`config.mk`:
```
export PLATFORM = ihp-sg13g2
export DESIGN_NAME = operand_fetch_stage
export DESIGN_NICKNAME = d
export VERILOG_FILES = /design/src/rtl/alu_pkg.sv /design/src/rtl/reg_file_2r1w.sv /design/src/rtl/operand_fetch_stage.sv
export SDC_FILE = /design/constraint.sdc
export NUM_CORES = 2
export LEC_CHECK = 0
export ABC_AREA = 1
export BUFFER_PORTS_ARGS = -buffer_cell sg13g2_buf_2
export CAP_MARGIN = 20
export CORE_MARGIN = 20
export CORE_UTILIZATION = 28
export CTS_CLUSTER_DIAMETER = 200
export CTS_CLUSTER_SIZE = 5
export DETAILED_ROUTE_END_ITERATION = 10
export PLACE_DENSITY = 0.4
export SYNTH_ARGS = -nofsm -noshare
export SYNTH_HDL_FRONTEND = slang
export SYNTH_HIERARCHICAL = 1
export SYNTH_SLANG_ARGS = --single-unit
export TNS_END_PERCENT = 20
```
`constraint.sdc`:
```
create_clock -name clk -period 1.2 [get_ports clk]
set_input_delay 0.06 -clock clk [delete_from_list [all_inputs] [get_ports clk]]
set_output_delay 0.06 -clock clk [all_outputs]
set_load 0.01 [all_outputs]
```
`src/rtl/alu_pkg.sv`:
```
// Shared widths and ALU control codes for the operand fetch / execute slice.
package alu_pkg;

    localparam int unsigned XLEN       = 32;
    localparam int unsigned NREG       = 32;
    localparam int unsigned OP_W       = 5;
    localparam int unsigned REG_ADDR_W = 5;

    typedef enum logic [OP_W-1:0] {
        ALU_ADD  = 5'b00000,
        ALU_SUB  = 5'b00001,
        ALU_SLL  = 5'b00010,
        ALU_SLT  = 5'b00011,
        ALU_SLTU = 5'b00100,
        ALU_XOR  = 5'b00101,
        ALU_SRL  = 5'b00110,
        ALU_SRA  = 5'b00111,
        ALU_OR   = 5'b01000,
        ALU_AND  = 5'b01001,
        ALU_EQ   = 5'b11010,
        ALU_NE   = 5'b11011,
        ALU_LT   = 5'b11100,
        ALU_GE   = 5'b11101,
        ALU_LTU  = 5'b11110,
        ALU_GEU  = 5'b11111
    } alu_op_e;

endpackage

```
`src/rtl/reg_file_2r1w.sv`:
```
// Integer register file: two async read ports, one sync write port, x0 hardwired to zero.
// REGFILE_BYPASS_EN: same-cycle write data is forwarded to matching read ports.
module reg_file_2r1w
    import alu_pkg::*;
#(
    parameter int unsigned XLEN_P = XLEN,
    parameter int unsigned NREG_P = NREG,
    parameter int unsigned AW     = $clog2(NREG_P)
) (
    input  logic            clk,
    input  logic            rst_n,
    input  logic [AW-1:0]   rs1_addr,
    input  logic [AW-1:0]   rs2_addr,
    output logic [XLEN_P-1:0] rs1_data,
    output logic [XLEN_P-1:0] rs2_data,
    input  logic            wb_en,
    input  logic [AW-1:0]   wb_addr,
    input  logic [XLEN_P-1:0] wb_data
);

    logic [XLEN_P-1:0] regs [NREG_P];
    logic              wr_fire;

    assign wr_fire = wb_en && (wb_addr != '0);

    always_ff @(posedge clk) begin
        if (!rst_n) begin
            for (int unsigned i = 0; i < NREG_P; i++) begin
                regs[i] <= '0;
            end
        end else if (wr_fire) begin
            regs[wb_addr] <= wb_data;
        end
    end

    always_comb begin
        rs1_data = (rs1_addr == '0) ? '0 : regs[rs1_addr];
        rs2_data = (rs2_addr == '0) ? '0 : regs[rs2_addr];
`ifdef REGFILE_BYPASS_EN
        if (wr_fire && (wb_addr == rs1_addr)) rs1_data = wb_data;
        if (wr_fire && (wb_addr == rs2_addr)) rs2_data = wb_data;
`endif
    end

endmodule

```
`src/rtl/operand_fetch_stage.sv`:
```
// Operand fetch stage: register file read, operand B mux, single-slot valid/ready pipeline register.
// REGFILE_BYPASS_EN selects write-through reads in the register file.
module operand_fetch_stage
    import alu_pkg::*;
#(
    parameter int unsigned XLEN_P = XLEN,
    parameter int unsigned NREG_P = NREG,
    parameter int unsigned OP_W_P = OP_W
) (
    input  logic                  clk,
    input  logic                  rst_n,
    input  logic                  in_valid,
    output logic                  in_ready,
    input  logic [REG_ADDR_W-1:0] rs1_addr,
    input  logic [REG_ADDR_W-1:0] rs2_addr,
    input  logic [XLEN_P-1:0]     imm,
    input  logic                  b_sel,
    input  logic [OP_W_P-1:0]     upr_in,
    input  logic [REG_ADDR_W-1:0] rd_in,
    input  logic                  flush,
    input  logic                  wb_en,
    input  logic [REG_ADDR_W-1:0] wb_addr,
    input  logic [XLEN_P-1:0]     wb_data,
    output logic                  out_valid,
    input  logic                  out_ready,
    output logic [XLEN_P-1:0]     A,
    output logic [XLEN_P-1:0]     B,
    output logic [OP_W_P-1:0]     Upr_ALU,
    output logic [REG_ADDR_W-1:0] rd_out
);

    logic [XLEN_P-1:0] rs1_data;
    logic [XLEN_P-1:0] rs2_data;
    logic              load;

    reg_file_2r1w #(
        .XLEN_P (XLEN_P),
        .NREG_P (NREG_P),
        .AW     (REG_ADDR_W)
    ) u_rf (
        .clk      (clk),
        .rst_n    (rst_n),
        .rs1_addr (rs1_addr),
        .rs2_addr (rs2_addr),
        .rs1_data (rs1_data),
        .rs2_data (rs2_data),
        .wb_en    (wb_en),
        .wb_addr  (wb_addr),
        .wb_data  (wb_data)
    );

    assign in_ready = !out_valid || out_ready;
    assign load     = in_valid && in_ready && !flush;

    // Data registers only move on load; drain and flush clear valid alone.
    always_ff @(posedge clk) begin
        if (!rst_n) begin
            out_valid <= 1'b0;
            A         <= '0;
            B         <= '0;
            Upr_ALU   <= '0;
            rd_out    <= '0;
        end else if (flush) begin
            out_valid <= 1'b0;
        end else if (load) begin
            out_valid <= 1'b1;
            A         <= rs1_data;
            B         <= b_sel ? imm : rs2_data;
            Upr_ALU   <= upr_in;
            rd_out    <= rd_in;
        end else if (out_valid && out_ready) begin
            out_valid <= 1'b0;
        end
    end

endmodule

```
==> metrics.txt <==
status=finished, violations left; failing checks=fanout limit, setup timing; crit path from=rs2_addr[0]; Post-DRT Antenna Nets=0; PortBufs=171; DR WL/cell=35.01 um; clock root buffer=buf_16; PD cells=648.7 mW/mm^2; fin crit period=1505 ps; CTS Buffer Depth=4; Total Routing Usage GR=0.1141; actual slew at the worst max-slew pin=486.9 ps; H-Tree Depth=5; mapped cell area=0.1143 mm^2; Slew Limit Headroom=0.8058; top cell type's share of synthesized area=0.4573; DR DRC count=0; Worst Path Arrival=1850 ps; CP endpoint=B[15]; critical path class=in2reg; via count=67.70k; Max Cap Violations=0; FF-to-FF setup slack=-270 ps; vias in the first global route=68.86k; WP data required=1550 ps; DIE AREA=0.4610 mm^2; share of post-route cells with drive strength above 1=0.1994; routed vias/inst=5.637; DIE WIDTH=678.9 um; Placer Congestion=0.5235; most common cell after layout, fill and taps aside=nand2_1; CTS clk-pin slew, worst paths=20 ps; yosys warns=4; Num CTS Buffers=263; Leak Pwr=16,140 nW; worst reg2reg path depth=14; Max Freq=664.4 MHz; Die Y=678.9 um; P&R area growth vs syn=43.23%; clock skew=13.62 ps; FF-to-FF Start=u_rf/regs[30][19]; PnR worst setup slack=-305.0 ps; Pre-Repair DR Iteration Count=5; Pins Over Slew Limit=0; routed wire length=420,400 um; largest net degree at the start of global routing=17; Starting Density=0.2820; synth unique cells=31; Reg2Reg Capture Point=B[19]; sequential area share after synthesis=0.4573; crit-path max FO=9; Tot Pwr=106.2 mW; Cells after Synth=8,333; area leader, netlist=dfrbpq_1; global-route wire length before repair=583,300 um; most frequent cells in the layout=nand2_1, o21ai_1, buf_1; Synth area leaders=dfrbpq_1, o21ai_1, nand2_1; Detailed Place HPWL=343,500 um; flops & latches, synth=1,067; Rows=168; CTS tree=built; initial antenna violation count=7; Nets=12.09k; TAP cells=0; core area=0.4054 mm^2; Clock Latency Late Sink=470 ps; syn_area_per_cell=13.72 um^2; Max VDD drop=57.67 mV; Initial DRC Count=3,643; final hold vios=0; RSZ-0062 raised after global routing=true; max-fanout violation count=2; nature of the critical path endpoint=register; Tcrit/Tclk final=1.254; final setup fails=99; worst hold path type=in2reg; Metal2 wire length=199,800 um; IO Pins=172; DR WL Metal4=11,230 um; clock sinks=1,067; CP Launch Type=input pin; Metal3 WL=209,200 um; final core occ=0.4039; GRT overflow=0
-- metal layers --
metal | GRT usage | part of all wire
Metal5 | 0 | 0.00043
Metal4 | 0.002380 | 0.027
Metal3 | 0.2088 | 0.50
Metal2 | 0.2479 | 0.48
-- synthesized netlist by cell type --
master / number
buf_1: 170
nand4_1: 1
nor2_1: 446
dfrbpq_1: 1067
nand2b_1: 196
nor3_2: 1
buf_16: 9
a21oi_1: 780
and2_1: 7
nor2b_2: 30
mux2_1: 5
inv_4: 6
and3_1: 3
o21ai_1: 1679
buf_8: 65
nand3b_1: 31
nor2_2: 9
a21o_1: 2
nor4_1: 1
buf_2: 334
a22oi_1: 119
nand3_1: 374
a221oi_1: 3
inv_2: 4
nor2b_1: 135
inv_1: 671
buf_4: 177
tiehi: 2
nand2_2: 132
nor3_1: 31
nand2_1: 1843
-- registers in the layout, indices dropped and copies added, names as in the netlist --
name,flops
u_rf/regs,992
A,32
rd_out,5
Upr_ALU,5
out_valid,1
B,32
-- worst min path at each step --
stage	cells past startpoint	endpoint	startpoint	slack, ps
floorplan	2	out_valid	in_valid	160
global placement	3	out_valid	in_valid	240
detailed placement	3	out_valid	in_valid	250
CTS	4	u_rf/regs[23][23]	wb_data[23]	20
global route	4	u_rf/regs[29][23]	wb_data[23]	90
finish	4	u_rf/regs[23][23]	wb_data[23]	160
-- worst max-delay path: stages --
cell and delay [ps]:
buf_2 140, buf_1 140, buf_8 130, buf_8 110, buf_2 170, buf_2 160, buf_2 110, nor2b_1 40
a22oi_1 100, nand4_1 150, nor2b_2 120, nor2_1 50, buf_2 90, inv_1 40, nor2_2 30, nor2_1 60
nand2_1 50, nor2b_2 90
-- logic make-up after synthesis --
kind of cell	Yosys count	synth area share
simple gates	3240	0.2252
compound gates	2583	0.2071
buf+inv	1436	0.1095
flops	1067	0.4573
mux	5	0.0007937
other cells	2	0.0001270
-- cell type report --
cell class              instances  area [um^2]
diodes                          3        16.33
clock buffers                 274        12410
fillers                     25990       241700
inverters                     681         4121
multi-input cells            5828        50810
flip-flops and latches       1067        52430
tie cells                    1067         7744
repair buffers               3090        36200
-- where the power goes --
part           total [mW]  internal [mW]  switching (mW)
Clock                47.6           33.0            14.6
Sequential           48.9           48.7           0.181
Combinational        9.64           3.82            5.81
-- timing repair --
item,CTS,global route
setup buffers,13,10
hold buffers,91,0
pin swaps,76,81
resized for setup,390,267
gates cloned,0,0
endpoints found under the hold margin,503,0
setup endpoints to repair,65,76
-- metrics by stage --
| step | setup slack, ps | instance area, um^2 | TNS [ps] | instances | hold WS, ps |
|---|---|---|---|---|---|
| final | -305.0 | 163700 | -10780 | 12010 | 155.3 |
| after global routing | -444.1 | 163700 | -16410 | 12010 | 86.66 |
| after CTS | -336.3 | 162700 | -10350 | 12010 | 22.68 |
| after detailed placement | -1266 | 147500 | -112050 | 11640 | 250.2 |
| after global placement | -1162 | 147400 | -99200 | 11630 | 242.3 |
| after floorplan | 14.54 | 122000 | 0 | 9398 | 158.6 |
No activity file was read; power rests on OpenSTA's default activity.
